--- src/rtl/i2c_xlate_master.sv ---
// I2C master with a programmable logical-to-physical slave address table.
// Define I2C_XLATE_PASSTHRU_EN to send unmapped addresses to the bus unchanged.
module i2c_xlate_master #(
  parameter  int unsigned CLK_DIV = 4,
  parameter  int unsigned NUM_MAP = 4,
  localparam int unsigned IW      = (NUM_MAP > 1) ? $clog2(NUM_MAP) : 1
) (
  input  logic          clk,
  input  logic          areset,
  input  logic          map_we,
  input  logic [IW-1:0] map_idx,
  input  logic [6:0]    map_log,
  input  logic [6:0]    map_phy,
  input  logic          enable,
  input  logic          rw,
  input  logic [6:0]    addr,
  input  logic [7:0]    len,
  input  logic [7:0]    data_in,
  output logic          data_req,
  output logic [7:0]    data_out,
  output logic          data_valid,
  output logic          busy,
  output logic          done,
  output logic          nack,
  output logic          xlate_err,
  output logic          scl_o,
  output logic          sda_o,
  input  logic          sda_i
);

  localparam int unsigned TW = (CLK_DIV > 1) ? $clog2(CLK_DIV) : 1;
  localparam logic [IW:0] NUM_MAP_W = (IW + 1)'(NUM_MAP);

  typedef enum logic [3:0] {
    S_IDLE, S_LOOKUP, S_START, S_ADDR, S_AACK,
    S_WDATA, S_WACK, S_RDATA, S_MACK, S_STOP
  } state_t;

  state_t        state_q, state_d;
  logic [TW-1:0] tick_q, tick_d;
  logic [1:0]    phase_q, phase_d;
  logic [2:0]    bit_q, bit_d;
  logic [7:0]    shift_q, shift_d;
  logic          rw_q, rw_d;
  logic [6:0]    addr_q, addr_d;
  logic [7:0]    len_q, len_d;
  logic [6:0]    phys_q, phys_d;
  logic          ack_q, ack_d;
  logic          nack_q, nack_d;
  logic          busy_q, busy_d;
  logic          done_q, done_d;
  logic          data_req_q, data_req_d;
  logic          data_valid_q, data_valid_d;
  logic [7:0]    data_out_q, data_out_d;
  logic          xlate_err_q, xlate_err_d;
  logic          scl_q, scl_d;
  logic          sda_q, sda_d;

  logic [NUM_MAP-1:0] map_v_q;
  logic [6:0]         map_log_q [NUM_MAP];
  logic [6:0]         map_phy_q [NUM_MAP];

  logic       hit;
  logic [6:0] hit_phy;
  logic       tick_last, bit_end, sample, map_wr;

  assign map_wr    = map_we && ({1'b0, map_idx} < NUM_MAP_W);
  assign tick_last = (tick_q == TW'(CLK_DIV - 1));
  assign bit_end   = tick_last && (phase_q == 2'd3);
  assign sample    = tick_last && (phase_q == 2'd2);

  // Lowest valid matching index wins; reads registered table, so a same-cycle write is not seen.
  always_comb begin
    hit     = 1'b0;
    hit_phy = '0;
    for (int unsigned i = 0; i < NUM_MAP; i++) begin
      if (!hit && map_v_q[i] && (map_log_q[i] == addr_q)) begin
        hit     = 1'b1;
        hit_phy = map_phy_q[i];
      end
    end
  end

  always_comb begin
    state_d      = state_q;
    tick_d       = tick_q;
    phase_d      = phase_q;
    bit_d        = bit_q;
    shift_d      = shift_q;
    rw_d         = rw_q;
    addr_d       = addr_q;
    len_d        = len_q;
    phys_d       = phys_q;
    ack_d        = ack_q;
    nack_d       = nack_q;
    busy_d       = busy_q;
    data_out_d   = data_out_q;
    done_d       = 1'b0;
    data_req_d   = 1'b0;
    data_valid_d = 1'b0;
    xlate_err_d  = 1'b0;
    scl_d        = 1'b1;
    sda_d        = 1'b1;

    if ((state_q != S_IDLE) && (state_q != S_LOOKUP)) begin
      if (tick_last) begin
        tick_d  = '0;
        phase_d = phase_q + 2'd1;
      end else begin
        tick_d = tick_q + TW'(1);
      end
    end

    case (state_q)
      S_IDLE: begin
        if (enable) begin
          rw_d    = rw;
          addr_d  = addr;
          len_d   = len;
          nack_d  = 1'b0;
          busy_d  = 1'b1;
          state_d = S_LOOKUP;
        end
      end
      S_LOOKUP: begin
        tick_d  = '0;
        phase_d = '0;
        if (hit) begin
          phys_d  = hit_phy;
          state_d = S_START;
        end else begin
`ifdef I2C_XLATE_PASSTHRU_EN
          phys_d  = addr_q;
          state_d = S_START;
`else
          xlate_err_d = 1'b1;
          done_d      = 1'b1;
          busy_d      = 1'b0;
          state_d     = S_IDLE;
`endif
        end
      end
      S_START: begin
        if (bit_end) begin
          shift_d = {phys_q, rw_q};
          bit_d   = '0;
          state_d = S_ADDR;
        end
      end
      S_ADDR, S_WDATA: begin
        if (data_req_q) shift_d = data_in;
        if (bit_end) begin
          shift_d = {shift_q[6:0], 1'b0};
          if (bit_q == 3'd7) begin
            bit_d   = '0;
            state_d = (state_q == S_ADDR) ? S_AACK : S_WACK;
          end else begin
            bit_d = bit_q + 3'd1;
          end
        end
      end
      S_AACK, S_WACK: begin
        if (sample) ack_d = sda_i;
        if (bit_end) begin
          if (ack_q) begin
            nack_d  = 1'b1;
            state_d = S_STOP;
          end else if (state_q == S_AACK) begin
            if (len_q == '0) begin
              state_d = S_STOP;
            end else if (rw_q) begin
              state_d = S_RDATA;
            end else begin
              data_req_d = 1'b1;
              state_d    = S_WDATA;
            end
          end else begin
            len_d = len_q - 8'd1;
            if (len_q == 8'd1) begin
              state_d = S_STOP;
            end else begin
              data_req_d = 1'b1;
              state_d    = S_WDATA;
            end
          end
        end
      end
      S_RDATA: begin
        if (sample) shift_d = {shift_q[6:0], sda_i};
        if (bit_end) begin
          if (bit_q == 3'd7) begin
            data_out_d   = shift_q;
            data_valid_d = 1'b1;
            len_d        = len_q - 8'd1;
            bit_d        = '0;
            state_d      = S_MACK;
          end else begin
            bit_d = bit_q + 3'd1;
          end
        end
      end
      S_MACK: begin
        if (bit_end) state_d = (len_q == '0) ? S_STOP : S_RDATA;
      end
      S_STOP: begin
        if (bit_end) begin
          done_d  = 1'b1;
          busy_d  = 1'b0;
          state_d = S_IDLE;
        end
      end
      default: state_d = S_IDLE;
    endcase

    // Pad levels follow the upcoming state/phase so they register in step with it.
    case (state_d)
      S_START: begin
        scl_d = (phase_d != 2'd3);
        sda_d = !phase_d[1];
      end
      S_ADDR, S_WDATA: begin
        scl_d = ^phase_d;
        sda_d = shift_d[7];
      end
      S_AACK, S_WACK, S_RDATA: scl_d = ^phase_d;
      S_MACK: begin
        scl_d = ^phase_d;
        sda_d = (len_d == '0);
      end
      S_STOP: begin
        scl_d = (phase_d != 2'd0);
        sda_d = phase_d[1];
      end
      default: ;
    endcase
  end

  always_ff @(posedge clk or negedge areset) begin
    if (!areset) begin
      state_q      <= S_IDLE;
      tick_q       <= '0;
      phase_q      <= '0;
      bit_q        <= '0;
      shift_q      <= '0;
      rw_q         <= 1'b0;
      addr_q       <= '0;
      len_q        <= '0;
      phys_q       <= '0;
      ack_q        <= 1'b1;
      nack_q       <= 1'b0;
      busy_q       <= 1'b0;
      done_q       <= 1'b0;
      data_req_q   <= 1'b0;
      data_valid_q <= 1'b0;
      data_out_q   <= '0;
      xlate_err_q  <= 1'b0;
      scl_q        <= 1'b1;
      sda_q        <= 1'b1;
      map_v_q      <= '0;
    end else begin
      state_q      <= state_d;
      tick_q       <= tick_d;
      phase_q      <= phase_d;
      bit_q        <= bit_d;
      shift_q      <= shift_d;
      rw_q         <= rw_d;
      addr_q       <= addr_d;
      len_q        <= len_d;
      phys_q       <= phys_d;
      ack_q        <= ack_d;
      nack_q       <= nack_d;
      busy_q       <= busy_d;
      done_q       <= done_d;
      data_req_q   <= data_req_d;
      data_valid_q <= data_valid_d;
      data_out_q   <= data_out_d;
      xlate_err_q  <= xlate_err_d;
      scl_q        <= scl_d;
      sda_q        <= sda_d;
      if (map_wr) map_v_q[map_idx] <= 1'b1;
    end
  end

  always_ff @(posedge clk) begin
    if (map_wr) begin
      map_log_q[map_idx] <= map_log;
      map_phy_q[map_idx] <= map_phy;
    end
  end

  assign data_req   = data_req_q;
  assign data_out   = data_out_q;
  assign data_valid = data_valid_q;
  assign busy       = busy_q;
  assign done       = done_q;
  assign nack       = nack_q;
  assign xlate_err  = xlate_err_q;
  assign scl_o      = scl_q;
  assign sda_o      = sda_q;

endmodule
--- config.mk ---
export PLATFORM = asap7
export DESIGN_NAME = i2c_xlate_master
export DESIGN_NICKNAME = d
export VERILOG_FILES = /design/src/rtl/i2c_xlate_master.sv
export SDC_FILE = /design/constraint.sdc
export NUM_CORES = 1
export LEC_CHECK = 0
export BUFFER_PORTS_ARGS = -buffer_cell BUFx2_ASAP7_75t_R
export CELL_PAD_IN_SITES_DETAIL_PLACEMENT = 0
export CELL_PAD_IN_SITES_GLOBAL_PLACEMENT = 2
export CORE_MARGIN = 2.5
export CORE_UTILIZATION = 42
export CORNER = TC
export CTS_BUF_LIST = BUFx8_ASAP7_75t_R
export DETAILED_ROUTE_END_ITERATION = 7
export PLACE_DENSITY = 0.82
export SETUP_SLACK_MARGIN = 15.0
export SYNTH_ARGS = -nofsm -noshare
export SYNTH_HDL_FRONTEND = slang
export SYNTH_SLANG_ARGS = --single-unit
export TNS_END_PERCENT = 100
--- constraint.sdc ---
# times in ps, capacitances in fF
create_clock -name clk -period 440 [get_ports clk]
set_input_delay 66 -clock clk [delete_from_list [all_inputs] [get_ports clk]]
set_output_delay 66 -clock clk [all_outputs]
set_load 1 [all_outputs]
--- asap7_excerpts/config.mk ---
# From asap7/config.mk (excerpt)
# A value set with ?= is a default, which the design's own settings replace.
export DONT_USE_CELLS          = *x1p*_ASAP7* *xp*_ASAP7*
export DONT_USE_CELLS          += SDF* ICG*
export PLACE_DENSITY ?= 0.60
export MIN_ROUTING_LAYER       ?= M2
export MIN_CLK_ROUTING_LAYER   ?= M4
export MAX_ROUTING_LAYER       ?= M7
--- asap7_excerpts/tech.lef ---
# From asap7/lef/asap7_tech_1x_201209.lef (excerpt)
LAYER M1
  TYPE ROUTING ;
  DIRECTION VERTICAL ;
  PITCH 0.036 ;
  WIDTH 0.018 ;
END M1
LAYER M2
  TYPE ROUTING ;
  DIRECTION HORIZONTAL ;
  WIDTH 0.018 ;
  PITCH 0.045 0.036 ;
END M2
LAYER M3
  TYPE ROUTING ;
  DIRECTION VERTICAL ;
  PITCH 0.036 ;
  WIDTH 0.018 ;
END M3
LAYER M4
  TYPE ROUTING ;
  DIRECTION HORIZONTAL ;
  PITCH 0.048 ;
  WIDTH 0.024 ;
END M4
LAYER M5
  TYPE ROUTING ;
  DIRECTION VERTICAL ;
  PITCH 0.048 ;
  WIDTH 0.024 ;
END M5
LAYER M6
  TYPE ROUTING ;
  DIRECTION HORIZONTAL ;
  PITCH 0.064 ;
  WIDTH 0.032 ;
END M6
LAYER M7
  TYPE ROUTING ;
  DIRECTION VERTICAL ;
  PITCH 0.064 ;
  WIDTH 0.032 ;
  TYPE ROUTING ;
  DIRECTION VERTICAL ;
END M7
# From asap7/lef/asap7sc7p5t_28_R_1x_220121a.lef (excerpt)
SITE asap7sc7p5t
  CLASS CORE ;
  SIZE 0.054 BY 0.270 ;
END asap7sc7p5t
--- asap7_excerpts/setRC.tcl ---
# From asap7/setRC.tcl (excerpt)
# Resistance in kohm and capacitance in fF, per um of wire. Final timing uses extracted values instead.
set_layer_rc -layer M2 -resistance 4.62311E-02 -capacitance 1.84542E-01
set_layer_rc -layer M3 -resistance 3.63251E-02 -capacitance 1.53955E-01
set_layer_rc -layer M4 -resistance 2.03083E-02 -capacitance 1.89434E-01
set_layer_rc -layer M5 -resistance 1.93005E-02 -capacitance 1.71593E-01
set_layer_rc -layer M6 -resistance 1.18619E-02 -capacitance 1.76146E-01
set_layer_rc -layer M7 -resistance 1.25311E-02 -capacitance 1.47030E-01
set_wire_rc -signal -resistance 3.23151E-02 -capacitance 1.73323E-01
set_wire_rc -clock -resistance 5.13971E-02 -capacitance 1.44549E-01
--- asap7_excerpts/cells.lib ---
/* An excerpt, not the whole library; the values are those that the flow read. It holds, for a
   selection of cell families, the type with the most total area after synthesis of the first run.
   It also covers part of the worst setup path after layout of the first run. Delay tables are given
   for some arcs of that path, cut to the rows and columns near its slews and loads. Of an arc's
   conditions, only those that set its delay on the path are kept. Further tables are examples, with
   their first few index points only. Units and nominal conditions, the same in each file, are given
   once. Other cells, attributes and tables are omitted. */
/* asap7/lib/NLDM/asap7sc7p5t_AO_RVT_TT_nldm_211120.lib.gz */
library (asap7sc7p5t_AO_RVT_TT_nldm_211120) {
  delay_model : table_lookup;
  capacitive_load_unit (1,ff);
  leakage_power_unit : "1pW";
  time_unit : "1ps";
  voltage_unit : "1V";
  nom_temperature : 25;
  nom_voltage : 0.7;
  operating_conditions (PVT_0P7V_25C) {
    process : 1;
    temperature : 25;
    voltage : 0.7;
  }
  lu_table_template (delay_template_7x7_x1) {
    variable_1 : input_net_transition;
    variable_2 : total_output_net_capacitance;
  }
  cell (AO21x1_ASAP7_75t_R) {
    area : 0.08748;
    leakage_power () {
      value : 121.333;
    }
    pin (Y) {
      direction : output;
      function : "(A1 * A2) + (B)";
    }
    pin (A1) {
      direction : input;
      capacitance : 0.556025;
      rise_capacitance : 0.556025;
      fall_capacitance : 0.547479;
    }
    pin (A2) {
      direction : input;
      capacitance : 0.57002;
      rise_capacitance : 0.57002;
      fall_capacitance : 0.56961;
    }
    pin (B) {
      direction : input;
      capacitance : 0.570737;
      rise_capacitance : 0.56451;
      fall_capacitance : 0.570737;
    }
  }
  cell (AO32x1_ASAP7_75t_R) {
    area : 0.11664;
    pin (Y) {
      direction : output;
      function : "(A1 * A2 * A3) + (B1 * B2)";
      timing () {
        related_pin : "B2";
        timing_sense : positive_unate;
        timing_type : combinational;
        when : "(A1 * A2 * !A3 * B1)";
        cell_rise (delay_template_7x7_x1) {
          index_1 ("5, 10, 20");
          index_2 ("0.72, 1.44, 2.88");
          values ( \
            "22.6965, 26.6416, 33.3191", \
            "23.8189, 27.7718, 34.4384", \
            "26.075, 30.023, 36.6939" \
          );
        }
      }
    }
    pin (A1) {
      direction : input;
      capacitance : 0.502399;
      rise_capacitance : 0.498511;
      fall_capacitance : 0.502399;
    }
    pin (A2) {
      direction : input;
      capacitance : 0.416872;
      rise_capacitance : 0.416872;
      fall_capacitance : 0.413182;
    }
    pin (A3) {
      direction : input;
      capacitance : 0.465327;
      rise_capacitance : 0.465327;
      fall_capacitance : 0.461051;
    }
    pin (B1) {
      direction : input;
      capacitance : 0.443051;
      rise_capacitance : 0.443051;
      fall_capacitance : 0.443037;
    }
    pin (B2) {
      direction : input;
      capacitance : 0.401133;
      rise_capacitance : 0.401133;
      fall_capacitance : 0.395474;
    }
  }
}
/* asap7/lib/NLDM/asap7sc7p5t_INVBUF_RVT_TT_nldm_220122.lib.gz */
library (asap7sc7p5t_INVBUF_RVT_TT_nldm_211120) {
  lu_table_template (delay_template_7x7_x1) {
    variable_1 : input_net_transition;
    variable_2 : total_output_net_capacitance;
  }
  cell (BUFx3_ASAP7_75t_R) {
    area : 0.08748;
    pin (Y) {
      direction : output;
      function : "A";
      timing () {
        related_pin : "A";
        timing_sense : positive_unate;
        timing_type : combinational;
        cell_fall (delay_template_7x7_x1) {
          index_1 ("20, 40, 80");
          index_2 ("5.76, 11.52");
          values ( \
            "27.9728, 34.4761", \
            "34.4179, 41.1153", \
            "43.3931, 50.3196" \
          );
        }
      }
    }
    pin (A) {
      direction : input;
      capacitance : 0.62959;
      rise_capacitance : 0.62959;
      fall_capacitance : 0.629566;
    }
  }
}
/* asap7/lib/NLDM/asap7sc7p5t_SEQ_RVT_TT_nldm_220123.lib */
library (asap7sc7p5t_SEQ_RVT_TT_nldm_220123) {
  lu_table_template (delay_template_7x7) {
    variable_1 : input_net_transition;
    variable_2 : total_output_net_capacitance;
  }
  power_lut_template (passive_power_template_7x1) {
    variable_1 : input_transition_time;
  }
  cell (DFFASRHQNx1_ASAP7_75t_R) {
    area : 0.37908;
    leakage_power () {
      value : 288.555;
    }
    pin (QN) {
      direction : output;
      function : "IQN";
      timing () {
        related_pin : "CLK";
        timing_sense : non_unate;
        timing_type : rising_edge;
        cell_fall (delay_template_7x7) {
          index_1 ("10, 20");
          index_2 ("2.88, 5.76");
          values ( \
            "68.9454, 82.3745", \
            "72.3062, 85.7377" \
          );
        }
      }
    }
    pin (CLK) {
      direction : input;
      capacitance : 0.462899;
      rise_capacitance : 0.462899;
      fall_capacitance : 0.461096;
      internal_power () {
        when : "(!D * !RESETN * !SETN * !QN)";
        rise_power (passive_power_template_7x1) {
          index_1 ("5, 10");
          values ( \
            "0.267014, 0.264108" \
          );
        }
      }
    }
    pin (D) {
      direction : input;
      capacitance : 0.561679;
      rise_capacitance : 0.561679;
      fall_capacitance : 0.558755;
    }
    pin (RESETN) {
      direction : input;
      capacitance : 0.73979;
      rise_capacitance : 0.73979;
      fall_capacitance : 0.737324;
    }
    pin (SETN) {
      direction : input;
      capacitance : 1.07945;
      rise_capacitance : 1.07724;
      fall_capacitance : 1.07945;
    }
    ff (IQN,IQNN) {
      clear : "!SETN";
      clocked_on : "CLK";
      next_state : "!D";
      preset : "!RESETN";
    }
  }
}
/* asap7/lib/NLDM/asap7sc7p5t_SIMPLE_RVT_TT_nldm_211120.lib.gz */
library (asap7sc7p5t_SIMPLE_RVT_TT_nldm_211120) {
  lu_table_template (delay_template_7x7_x1) {
    variable_1 : input_net_transition;
    variable_2 : total_output_net_capacitance;
  }
  cell (NAND2x1_ASAP7_75t_R) {
    area : 0.08748;
    leakage_power () {
      value : 91.2355;
    }
    pin (Y) {
      direction : output;
      function : "(!A) + (!B)";
      timing () {
        related_pin : "A";
        timing_sense : negative_unate;
        timing_type : combinational;
        cell_rise (delay_template_7x7_x1) {
          index_1 ("5, 10, 20");
          index_2 ("0.72, 1.44, 2.88");
          values ( \
            "10.3771, 13.3413, 19.1228", \
            "12.0925, 15.154, 20.9162", \
            "15.7507, 18.7545, 24.5881" \
          );
        }
      }
    }
    pin (A) {
      direction : input;
      capacitance : 0.990183;
      rise_capacitance : 0.990183;
      fall_capacitance : 0.953971;
    }
    pin (B) {
      direction : input;
      capacitance : 0.990331;
      rise_capacitance : 0.988843;
      fall_capacitance : 0.990331;
    }
  }
  cell (NOR2x1_ASAP7_75t_R) {
    area : 0.08748;
    leakage_power () {
      value : 82.0628;
    }
    pin (Y) {
      direction : output;
      function : "(!A * !B)";
    }
    pin (A) {
      direction : input;
      capacitance : 1.00136;
      rise_capacitance : 0.963743;
      fall_capacitance : 1.00136;
    }
    pin (B) {
      direction : input;
      capacitance : 1.01718;
      rise_capacitance : 1.01718;
      fall_capacitance : 1.01471;
    }
  }
  cell (OR2x2_ASAP7_75t_R) {
    area : 0.08748;
    pin (Y) {
      direction : output;
      function : "(A) + (B)";
      timing () {
        related_pin : "B";
        timing_sense : positive_unate;
        timing_type : combinational;
        cell_rise (delay_template_7x7_x1) {
          index_1 ("5, 10, 20");
          index_2 ("2.88, 5.76, 11.52");
          values ( \
            "21.28, 27.3658, 38.9761", \
            "23.0386, 29.118, 40.7352", \
            "26.2979, 32.3602, 43.7692" \
          );
        }
      }
    }
    pin (A) {
      direction : input;
      capacitance : 0.506717;
      rise_capacitance : 0.495458;
      fall_capacitance : 0.506717;
    }
    pin (B) {
      direction : input;
      capacitance : 0.520764;
      rise_capacitance : 0.520764;
      fall_capacitance : 0.519559;
    }
  }
  cell (XNOR2x2_ASAP7_75t_R) {
    area : 0.16038;
    leakage_power () {
      value : 236.537;
    }
    pin (Y) {
      direction : output;
      function : "(A * B) + (!A * !B)";
    }
    pin (A) {
      direction : input;
      capacitance : 0.972655;
      rise_capacitance : 0.968393;
      fall_capacitance : 0.972655;
    }
    pin (B) {
      direction : input;
      capacitance : 0.940348;
      rise_capacitance : 0.940348;
      fall_capacitance : 0.83577;
    }
  }
}
The excerpt's cells in the synthesized netlist of the first run.
Instances and area: DFFASRHQNx1 (count 63, total area 23.882 um^2); AO21x1 (count 84, total area 7.348 um^2); NOR2x1 (count 69, total area 6.036 um^2); NAND2x1 (count 53, total area 4.636 um^2); XNOR2x2 (count 22, total area 3.528 um^2); OR2x2 (count 19, total area 1.662 um^2); AO32x1 (count 6, total area 0.700 um^2); BUFx3 (count 1, total area 0.087 um^2); other types (38) (count 340, total area 44.163 um^2); all cells (count 657, total area 92.044 um^2).

Cell delays on the worst setup path of the routed design of the first run. With extracted wires. A load is pins plus wire; the timer also models wire resistance, so a delay can differ from the table's value at that load.

Path kind: reg2reg. Launch clock arrival: 61.1 ps.

Arc by arc: DFFASRHQNx1 (pins CLK -> QN, transitions rise -> fall, wire delay to the input 0.0 ps, input transition 14.7 ps, fanout 4, output load 3.36 fF, cell delay 72.6 ps); OR4x1 (pins C -> Y, transitions fall -> fall, wire delay to the input 0.1 ps, input transition 42.0 ps, fanout 10, output load 8.83 fF, cell delay 74.5 ps); BUFx3 (pins A -> Y, transitions fall -> fall, wire delay to the input 1.6 ps, input transition 72.2 ps, fanout 12, output load 11.01 fF, cell delay 46.9 ps); OR2x2 (pins A -> Y, transitions fall -> fall, wire delay to the input 2.0 ps, input transition 33.5 ps, fanout 3, output load 2.74 fF, cell delay 33.5 ps); OR4x1 (pins D -> Y, transitions fall -> fall, wire delay to the input 0.1 ps, input transition 16.3 ps, fanout 1, output load 0.61 fF, cell delay 38.2 ps); AO21x1 (pins A2 -> Y, transitions fall -> fall, wire delay to the input 0.0 ps, input transition 13.0 ps, fanout 1, output load 1.12 fF, cell delay 22.8 ps); NAND2x1 (pins A -> Y, transitions fall -> rise, wire delay to the input 0.1 ps, input transition 13.7 ps, fanout 2, output load 1.20 fF, cell delay 15.5 ps); OR2x2 (pins B -> Y, transitions rise -> rise, wire delay to the input 0.0 ps, input transition 17.9 ps, fanout 6, output load 5.23 fF, cell delay 30.4 ps); AO221x1 (pins B2 -> Y, transitions rise -> rise, wire delay to the input 0.1 ps, input transition 28.4 ps, fanout 1, output load 0.62 fF, cell delay 27.4 ps); AO32x1 (pins B2 -> Y, transitions rise -> rise, wire delay to the input 0.1 ps, input transition 12.6 ps, fanout 1, output load 0.69 fF, cell delay 24.2 ps).

Arrival: 451.4 ps. Required time: 483.1 ps. Slack: 31.7 ps.

==> impl_metrics.py, run 1 <==
metrics = {
    "clock_tree": {
        "clk_latency_ps": 63,
        "htreeDepth": 4,
        "clk_pin_slew_ps": 15,
        "numCtsBuffers": 17,
        "root_buffer": "BUFx8",
        "cts_tree": "done",
        "cts_resized": 0,
        "postCtsSetupRepairBufs": 0,
        "cts_buffer_depth": 2,
        "cts.sinks": 119,
        "holdBufCountCts": 0,
    },
    "timing": {
        "holdWs_ps": 23.71,
        "worst_pin_slew_ps": 194.4,
        "finalHoldViolations": 0,
        "period_share": 0.9279,
        "finalClockSkew_ps": 4.439,
        "tns_ps": 0,
        "worst_slack_ps": 31.71,
        "worst_slew_margin_rel": 0.3924,
        "fmax_mhz": 2449,
        "setup_viol": 0,
        "slew_viol_final": 0,
        "rsz0062_at_grt": "false",
        "finalCriticalPeriod_ps": 408.3,
    },
    "grt": {
        "grt_usage": 0.06110,
        "grt-ovfl-total": 0,
        "grt_max_degree": 40,
        "grt_pass1_wl_um": 3075,
        "grt_pass1_vias": 5938,
    },
    "logic_synthesis": {
        "yosys-top-cells-area": "DFFASRHQNx1, DFFHQNx1, AO21x1",
        "synth.top_cell.area_share": 0.2595,
        "yosysTopAreaCell": "DFFASRHQNx1",
        "synthesis.instances": 657,
        "synth_area_per_cell_um2": 0.1401,
        "synth_cell_type_count": 46,
        "syn_area_um2": 92.04,
        "ys_seq_area_frac": 0.4369,
        "ys_ff_latch": 119,
        "yosysWarnings": 1,
    },
    "route": {
        "wl_um": 1961,
        "dr.pass1.iters": 3,
        "wl_m3_um": 954,
        "vias": 6322,
        "ant_nets": 0,
        "routed-wl-m4_um": 172,
        "drt-m2-wl_um": 761,
        "drt_iter0_drc": 173,
        "vias_per_cell": 6.963,
        "drc": 0,
        "routedWlPerCell_um": 2.160,
    },
    "critical_path": {
        "end_kind": "flop",
        "crit_path_start_kind": "flop",
        "crit_type": "flop to flop",
        "worstPathArrival_ps": 451,
        "critPathMaxFanout": 12,
        "path_buf_inv": 1,
        "cp.required_ps": 483,
        "crit_family": "simple AND/OR/NAND/NOR gates",
        "critPathSlowestCell": "OR4x1",
        "critical_path.cell_chain": "OR4x1, BUFx3, OR2x2, OR4x1, AO21x1, NAND2x1, OR2x2, AO221x1, AO32x1",
        "max_stage_delay_ps": 74,
    },
    "floorplan": {
        "die_h_um": 19.80,
        "initial_core_util": 0.4282,
        "die_width_um": 19.80,
        "die_area_um2": 392.2,
        "row_count": 54,
        "coreArea_um2": 214.9,
        "io_pins": 61,
    },
    "final_layout": {
        "final_area_um2": 105.3,
        "mostFrequentLayoutCell": "AO21x1",
        "area_delta_synth_final_pct": 14.35,
        "fillCellCount": 1121,
        "antenna_cells": 0,
        "final_cell_mix": "AO21x1, NOR2x1, DFFASRHQNx1, TIEHIx1, BUFx2",
        "drive_above_1_share": 0.2900,
        "final_nets": 832,
    },
    "place": {
        "io_buffers": 60,
        "place_ws_ps": 37.98,
        "place_congestion": 0.6060,
        "dp_hpwl_um": 1498,
        "dpl_cell_area_um2": 101.2,
    },
    "power": {
        "ir_drop_mv": 3.051,
        "power_density_mw_per_mm2": 11220,
        "total_power_w": 0.001181,
        "total_leakage_power_nw": 81.49,
    },
    "flow_run": {
        "drv_cap": 0,
    },
    "hold_path": {
        "worstHoldPathType": "primary input to flop",
    },
    "status": {
        "outcome": "finished clean",
    },
}
-- worst paths after layout --
check / start / cells after the start / slack [ps] / endpoint
min reg2reg: map_v_q[0] / 1 / 55 / map_v_q[0]
max reg2reg: phase_q[0] / 9 / 32 / scl_o
max in group asynchronous: areset / 2 / 295 / tick_q[1]
min: addr[5] / 2 / 24 / addr_q[5]
max: phase_q[0] / 9 / 32 / scl_o
min in group asynchronous: areset / 1 / 27 / data_valid
-- power breakdown --
group | switching [W] | total (W) | internal [W]
Combinational | 0.000205 | 0.000431 | 0.000226
Clock | 0.000134 | 0.000277 | 0.000143
Sequential | 0.0000779 | 0.000473 | 0.000395
-- flip-flops by register name, indices dropped and copies added, names as in the netlist, 2 cells and up --
name	count
phys_q	7
map_v_q	4
data_out	8
map_log_q	28
len_q	8
phase_q	2
shift_q	8
bit_q	3
addr_q	7
tick_q	2
state_q	4
map_phy_q	28
-- worst register-to-register path, delay by kind of cell, from the launching register on --
family	cells	stage delay (ps)
flip-flops	1	73
AND/OR/NAND/NOR	5	194
buffers and inverters	1	48
AO/OA/AOI/OAI	3	75
-- layout make-up --
| type | count | area [um^2] | share of cell area |
|---|---|---|---|
| timing repair buffer | 82 | 6.299 | 0.05984 |
| tie | 63 | 2.756 | 0.02618 |
| multi-input combinational | 448 | 46.32 | 0.4401 |
| sequential | 119 | 40.21 | 0.3820 |
| clock inverter | 15 | 1.094 | 0.01039 |
| inverter | 56 | 2.449 | 0.02327 |
| clock buffer | 17 | 2.974 | 0.02826 |
| tap | 108 | 3.149 | 0.02992 |
-- synthesized netlist by cell type (all sizes together) --
cell type,instances
NOR2,69
NOR3,1
AND4,18
AO31,3
OR5,2
OAI22,6
AO32,6
TIEHI,1
NAND2,54
OR2,19
XNOR2,22
DFFHQN,56
AO21,84
AO211,1
AO221,3
OR3,15
NAND3,1
INV,56
BUF,33
XOR2,5
OAI21,7
AOI22,6
AND2,11
OA31,2
AOI21,22
AOI221,2
AO22,1
OA211,13
AND3,22
OA22,3
AND5,3
DFFASRHQN,63
OA222,2
OA21,33
OR4,12
-- kinds of logic after synthesis --
family | synth area share
simple gates | 0.2259
compound gates | 0.2303
flops | 0.4369
buf+inv | 0.05940
xor+xnor | 0.04705
other cells | 0.0004752
-- per-stage QoR --
stage	utilization	cells
global route	0.4897	908
global placement	0.4708	876
floorplan	-	719
CTS	0.4897	908
finish	0.4897	908
detailed placement	0.4708	876
-- layer usage --
layer  vias up  share of wire  GRT usage
M6           0              0          0
M7           -              0          0
M1        2460              -          -
M4          55          0.088    0.02413
M5           0          0.037    0.01822
M2        3520           0.39     0.1326
M3         287           0.49     0.1225
Note: power is estimated with default switching activity, not from simulation.
==> run 2, diff against run 1 <==
==> constraint.sdc (replaced) <==
# times in ps, capacitances in fF
create_clock -name clk -period 445 [get_ports clk]
set_input_delay 66.75 -clock clk [delete_from_list [all_inputs] [get_ports clk]]
set_output_delay 66.75 -clock clk [all_outputs]
set_load 1 [all_outputs]
==> run 2 against run 1 <==
- worst setup slack improved by 9.8 ps
- hold slack lost 0.31 ps
- sequential power about the same
- via count down 0.25%
- clock-buffer cell count up 3
- design area rose by 0.62%
- largest power group unchanged
- highest routed layer unchanged
==> impl_metrics.py, run 2 (synthesis gave the netlist of run 1 again) <==
metrics = {
    "grt": {
        "grt-ovfl-total": 0,
        "grt_max_degree": 33,
        "grt_pass1_vias": 5938,
        "grt_usage": 0.06136,
        "grt_pass1_wl_um": 3101,
    },
    "route": {
        "routedWlPerCell_um": 2.154,
        "drt_iter0_drc": 162,
        "drc": 0,
        "vias": 6306,
        "ant_nets": 0,
        "vias_per_cell": 6.937,
        "wl_um": 1958,
        "dr.pass1.iters": 3,
    },
    "critical_path": {
        "critPathSlowestCell": "DFFASRHQNx1",
        "worstPathArrival_ps": 446,
        "cp.required_ps": 487,
        "crit_family": "simple AND/OR/NAND/NOR gates",
        "path_buf_inv": 0,
        "critical_path.cell_chain": "AND4x1, AND2x4, OA22x2, AO32x1, AND5x1, AND5x1, OR3x1, AO31x2",
        "critPathMaxFanout": 16,
        "timing.critical_path.mode_cell": "AND5x1",
        "max_stage_delay_ps": 89,
        "crit_path_start_kind": "flop",
        "end_kind": "flop",
        "crit_type": "flop to flop",
    },
    "clock_tree": {
        "numCtsBuffers": 17,
        "cts.sinks": 119,
        "clk_latency_ps": 63,
        "holdBufCountCts": 0,
        "htreeDepth": 4,
        "cts_buffer_depth": 2,
        "root_buffer": "BUFx8",
        "cts_tree": "done",
        "cts_resized": 0,
        "clk_pin_slew_ps": 16,
        "postCtsSetupRepairBufs": 0,
    },
    "floorplan": {
        "die_area_um2": 392.2,
        "die_h_um": 19.80,
        "row_count": 54,
        "io_pins": 61,
        "coreArea_um2": 214.9,
        "initial_core_util": 0.4282,
        "die_width_um": 19.80,
    },
    "status": {
        "outcome": "finished clean",
    },
    "timing": {
        "fmax_mhz": 2478,
        "finalCriticalPeriod_ps": 403.5,
        "finalClockSkew_ps": 5.456,
        "worst_slew_margin_rel": 0.5123,
        "rsz0062_at_grt": "false",
        "finalHoldViolations": 0,
        "period_share": 0.9068,
        "tns_ps": 0,
        "slew_viol_final": 0,
        "setup_viol": 0,
        "worst_pin_slew_ps": 156.1,
    },
    "place": {
        "place_congestion": 0.5666,
        "io_buffers": 60,
        "dp_hpwl_um": 1514,
        "dp_cells": 877,
    },
    "final_layout": {
        "register_area_um2": 40.21,
        "area_delta_synth_final_pct": 15.06,
        "final_nets": 833,
        "multiInputGateArea_um2": 46.32,
        "largestRegisters": "map_log_q (28), map_phy_q (28)",
        "final_cell_mix": "AO21x1, NOR2x1, DFFASRHQNx1, TIEHIx1, BUFx2",
        "drive_above_1_share": 0.2921,
        "mostFrequentLayoutCell": "AO21x1",
        "antenna_cells": 0,
        "fin_cells": 909,
        "fillCellCount": 1157,
    },
    "power": {
        "ir_drop_mv": 2.796,
        "total_leakage_power_nw": 82.19,
        "power_density_mw_per_mm2": 11180,
    },
    "hold_path": {
        "worstHoldPathType": "primary input to flop",
    },
    "flow_run": {
        "drv_cap": 0,
    },
}
run 2: cell count changes in the layout (fill, tap and decap cells not counted), sizes merged:
cell and change:
BUF +4, CKINVDC +1, INV -4
run 2: cell type report:
cell class / count / share of cell area
Multi-Input combinational cell: 448 / 0.4374
Timing Repair Buffer: 83 / 0.06030
Clock buffer: 20 / 0.03304
Tie cell: 63 / 0.02602
Clock inverter: 12 / 0.01074
Sequential cell: 119 / 0.3797
Inverter: 56 / 0.02313
Tap cell: 108 / 0.02974
run 2: per-stage QoR:
step	setup slack, ps	instance area (um^2)	total power, W	utilization	hold WS [ps]
floorplan	63.42	94.76	0.0008307	-	40.08
global placement	55.34	101.3	0.0008940	0.4712	56.46
detailed placement	51.74	101.3	0.0008976	0.4712	57.78
CTS	45.41	105.9	0.001189	0.4927	22.31
global route	35.89	105.9	0.001224	0.4927	19.03
finish	41.47	105.9	0.001185	0.4927	23.40
run 2: worst paths after layout:
check	startpoint	to	slack, ps	cells after the start
setup / recovery	state_q[0]	sda_o	41	8
hold / removal	addr[1]	addr_q[1]	23	2
setup reg to reg	state_q[0]	sda_o	41	8
hold reg to reg	phys_q[5]	phys_q[5]	57	1
max in group asynchronous	areset	shift_q[3]	315	2
min in group asynchronous	areset	data_valid	30	1
run 2: per-layer routing:
layer  GRT usage  up-vias  share of wire  routed length [um]
M1             -     2462              -                   -
M2        0.1374     3502           0.40                 777
M3        0.1194      286           0.48                 944
M4       0.02084       56          0.078                 153
M5       0.02191        0          0.042                  82
M6             0        0              0                   0
M7             0        -              0                   0
run 2: report_power, final:
| group | internal, W | total, W | switching, W |
|---|---|---|---|
| Clock | 0.000162 | 0.000294 | 0.000132 |
| Combinational | 0.000221 | 0.000417 | 0.000195 |
| Sequential | 0.000390 | 0.000473 | 0.0000831 |
| Total | 0.000774 | 0.00118 | 0.000410 |
run 2: worst register-to-register path, stage by stage (launching register included):
cell	delay, ps
DFFASRHQNx1	89
AND4x1	51
AND2x4	38
OA22x2	43
AO32x1	37
AND5x1	43
AND5x1	42
OR3x1	19
AO31x2	24
==> run 3, diff against run 2 <==
==> config.mk (replaced) <==
export PLATFORM = asap7
export DESIGN_NAME = i2c_xlate_master
export DESIGN_NICKNAME = d
export VERILOG_FILES = /design/src/rtl/i2c_xlate_master.sv
export SDC_FILE = /design/constraint.sdc
export NUM_CORES = 1
export LEC_CHECK = 0
export ABC_AREA = 0
export BUFFER_PORTS_ARGS = -buffer_cell BUFx2_ASAP7_75t_R
export CORE_MARGIN = 2.5
export CORE_UTILIZATION = 50
export CORNER = TC
export CTS_BUF_LIST = BUFx8_ASAP7_75t_R
export DETAILED_ROUTE_END_ITERATION = 7
export PLACE_DENSITY = 0.71
export SETUP_SLACK_MARGIN = 15.0
export SYNTH_ARGS = -nofsm -noshare
export SYNTH_HDL_FRONTEND = slang
export SYNTH_SLANG_ARGS = --single-unit
export TNS_END_PERCENT = 100
==> constraint.sdc (replaced) <==
# times in ps, capacitances in fF
create_clock -name clk -period 358 [get_ports clk]
set_input_delay 53.7 -clock clk [delete_from_list [all_inputs] [get_ports clk]]
set_output_delay 53.7 -clock clk [all_outputs]
set_load 1 [all_outputs]
==> run 3 against run 2 <==
- die area fell by 12%
- sequential share of layout area fell by 2.0 points
- hold slack got worse by 11 ps
- fmax rose by 14%
- first-iteration DRC count fell by 20%
- critical path depth did not move
- via count rose by 4.3%
- sequential cell count did not move
- core utilization rose by 13 points
==> impl_metrics.py, run 3 (synthesis gave the netlist of run 1 again) <==
metrics = {
    "final_layout": {
        "area_delta_synth_final_pct": 21.57,
        "final_area_um2": 111.9,
        "drive_above_1_share": 0.3538,
        "largestRegisters": "map_log_q (28), map_phy_q (28)",
        "utilization": 0.6265,
        "final_nets": 897,
        "final_cell_mix": "AO21x1, BUFx3, NOR2x1",
        "mostFrequentLayoutCell": "AO21x1",
        "antenna_cells": 0,
    },
    "critical_path": {
        "max_stage_delay_ps": 62,
        "crit_path_start_kind": "flop",
        "reg2reg_from": "bit_q[2]",
        "path_buf_inv": 0,
        "critPathSlowestCell": "DFFASRHQNx1",
        "crit_type": "flop to flop",
        "worstPathArrival_ps": 399,
        "cp.required_ps": 401,
        "critical_path.cell_chain": "OR3x2, OR4x2, AOI21x1, OA31x2, AND4x1, AND5x1, OR3x1, AO31x2",
        "crit_family": "simple AND/OR/NAND/NOR gates",
        "critPathMaxFanout": 6,
        "cp-startpoint": "bit_q[2]",
        "end_kind": "flop",
    },
    "grt": {
        "grt-ovfl-total": 0,
        "grt_pass1_wl_um": 3067,
        "grt_pass1_vias": 6192,
        "grt_usage": 0.06816,
        "grt_max_degree": 35,
    },
    "floorplan": {
        "die_width_um": 18.57,
        "die_area_um2": 344.7,
        "coreArea_um2": 178.6,
        "row_count": 49,
        "die_h_um": 18.57,
        "io_pins": 61,
        "initial_core_util": 0.5153,
    },
    "timing": {
        "finalHoldViolations": 0,
        "rsz0062_at_grt": "true",
        "worst_slew_margin_rel": 0.5048,
        "worst_pin_slew_ps": 158.5,
        "finalClockSkew_ps": 4.081,
        "tns_ps": 0,
        "fmax_mhz": 2814,
        "finalCriticalPeriod_ps": 355.4,
        "period_share": 0.9927,
        "setup_viol": 0,
        "holdWs_ps": 12.04,
        "slew_viol_final": 0,
    },
    "route": {
        "dr.pass1.iters": 4,
        "vias": 6580,
        "wl_um": 1925,
        "drt_iter0_drc": 130,
        "vias_per_cell": 6.833,
        "ant_nets": 0,
        "drc": 0,
        "routedWlPerCell_um": 1.999,
    },
    "clock_tree": {
        "cts.sinks": 119,
        "cts_buffer_depth": 2,
        "clk_latency_ps": 62,
        "clk_pin_slew_ps": 15,
        "htreeDepth": 4,
        "cts_tree": "done",
        "holdBufCountCts": 0,
        "numCtsBuffers": 17,
        "root_buffer": "BUFx8",
    },
    "flow_run": {
        "drv_cap": 0,
    },
    "power": {
        "total_leakage_power_nw": 94.49,
        "total_power_w": 0.001552,
        "ir_drop_mv": 3.760,
        "power_density_mw_per_mm2": 13870,
    },
    "place": {
        "dp_hpwl_um": 1493,
        "dpl_cell_area_um2": 105.8,
        "place_congestion": 0.5439,
        "io_buffers": 60,
    },
    "hold_path": {
        "worstHoldStart": "addr[1]",
        "worstHoldPathType": "primary input to flop",
    },
    "status": {
        "outcome": "finished clean",
    },
}
## run 3: cell types whose count changed in the layout (fill, tap and decap cells not counted), sizes merged
cell	before	now
INV	67	69
BUF	103	166
CKINVDC	1	0
## run 3: worst paths after layout
check | to | slack [ps] | cells past startpoint
min in group asynchronous | bit_q[2] | 14 | 1
setup / recovery | sda_o | 3 | 8
setup reg to reg | sda_o | 3 | 8
max in group asynchronous | phase_q[1] | 246 | 2
hold reg to reg | busy | 57 | 1
hold / removal | addr_q[1] | 12 | 2
## run 3: layer usage
metal  vias up  wire [um]  GRT usage
M2        3584        718     0.1474
M6           0          0          0
M1        2589          -          -
M5           0         74    0.02255
M3         355        953     0.1369
M4          52        178    0.02524
M7           -          0          0
## run 3: stage by stage
stage,cells,setup WS [ps]
5_1_grt,963,-5.198
3_5_place_dp,917,-3.269
2_1_floorplan,719,-20.68
6_report,963,2.613
3_3_place_gp,917,0.4430
4_1_cts,954,0.8582
## run 3: timing repair
action / in CTS / in global routing
setup buffers: 5 / 9
setup endpoints to repair: 11 / 15
pin swaps: 13 / 27
cloned: 0 / 0
resized for setup: 6 / 10
## run 3: report_power, final
| group | leakage (nW) | internal, W | switching, W |
|---|---|---|---|
| Combinational | 65.8 | 0.000353 | 0.000294 |
| Sequential | 23.4 | 0.000485 | 0.0000751 |
| Clock | 5.35 | 0.000190 | 0.000154 |
## run 3: final cells by class
cell class                      count  area [um^2]
Inverter                           56        2.464
Tie cell                           63        2.756
Clock inverter                     13       0.8456
Fill cell                         940        66.70
Sequential cell                   119        40.21
Multi-Input combinational cell    448        46.76
Timing Repair Buffer              147        12.68
Clock buffer                       19        3.324
Tap cell                           98        2.858
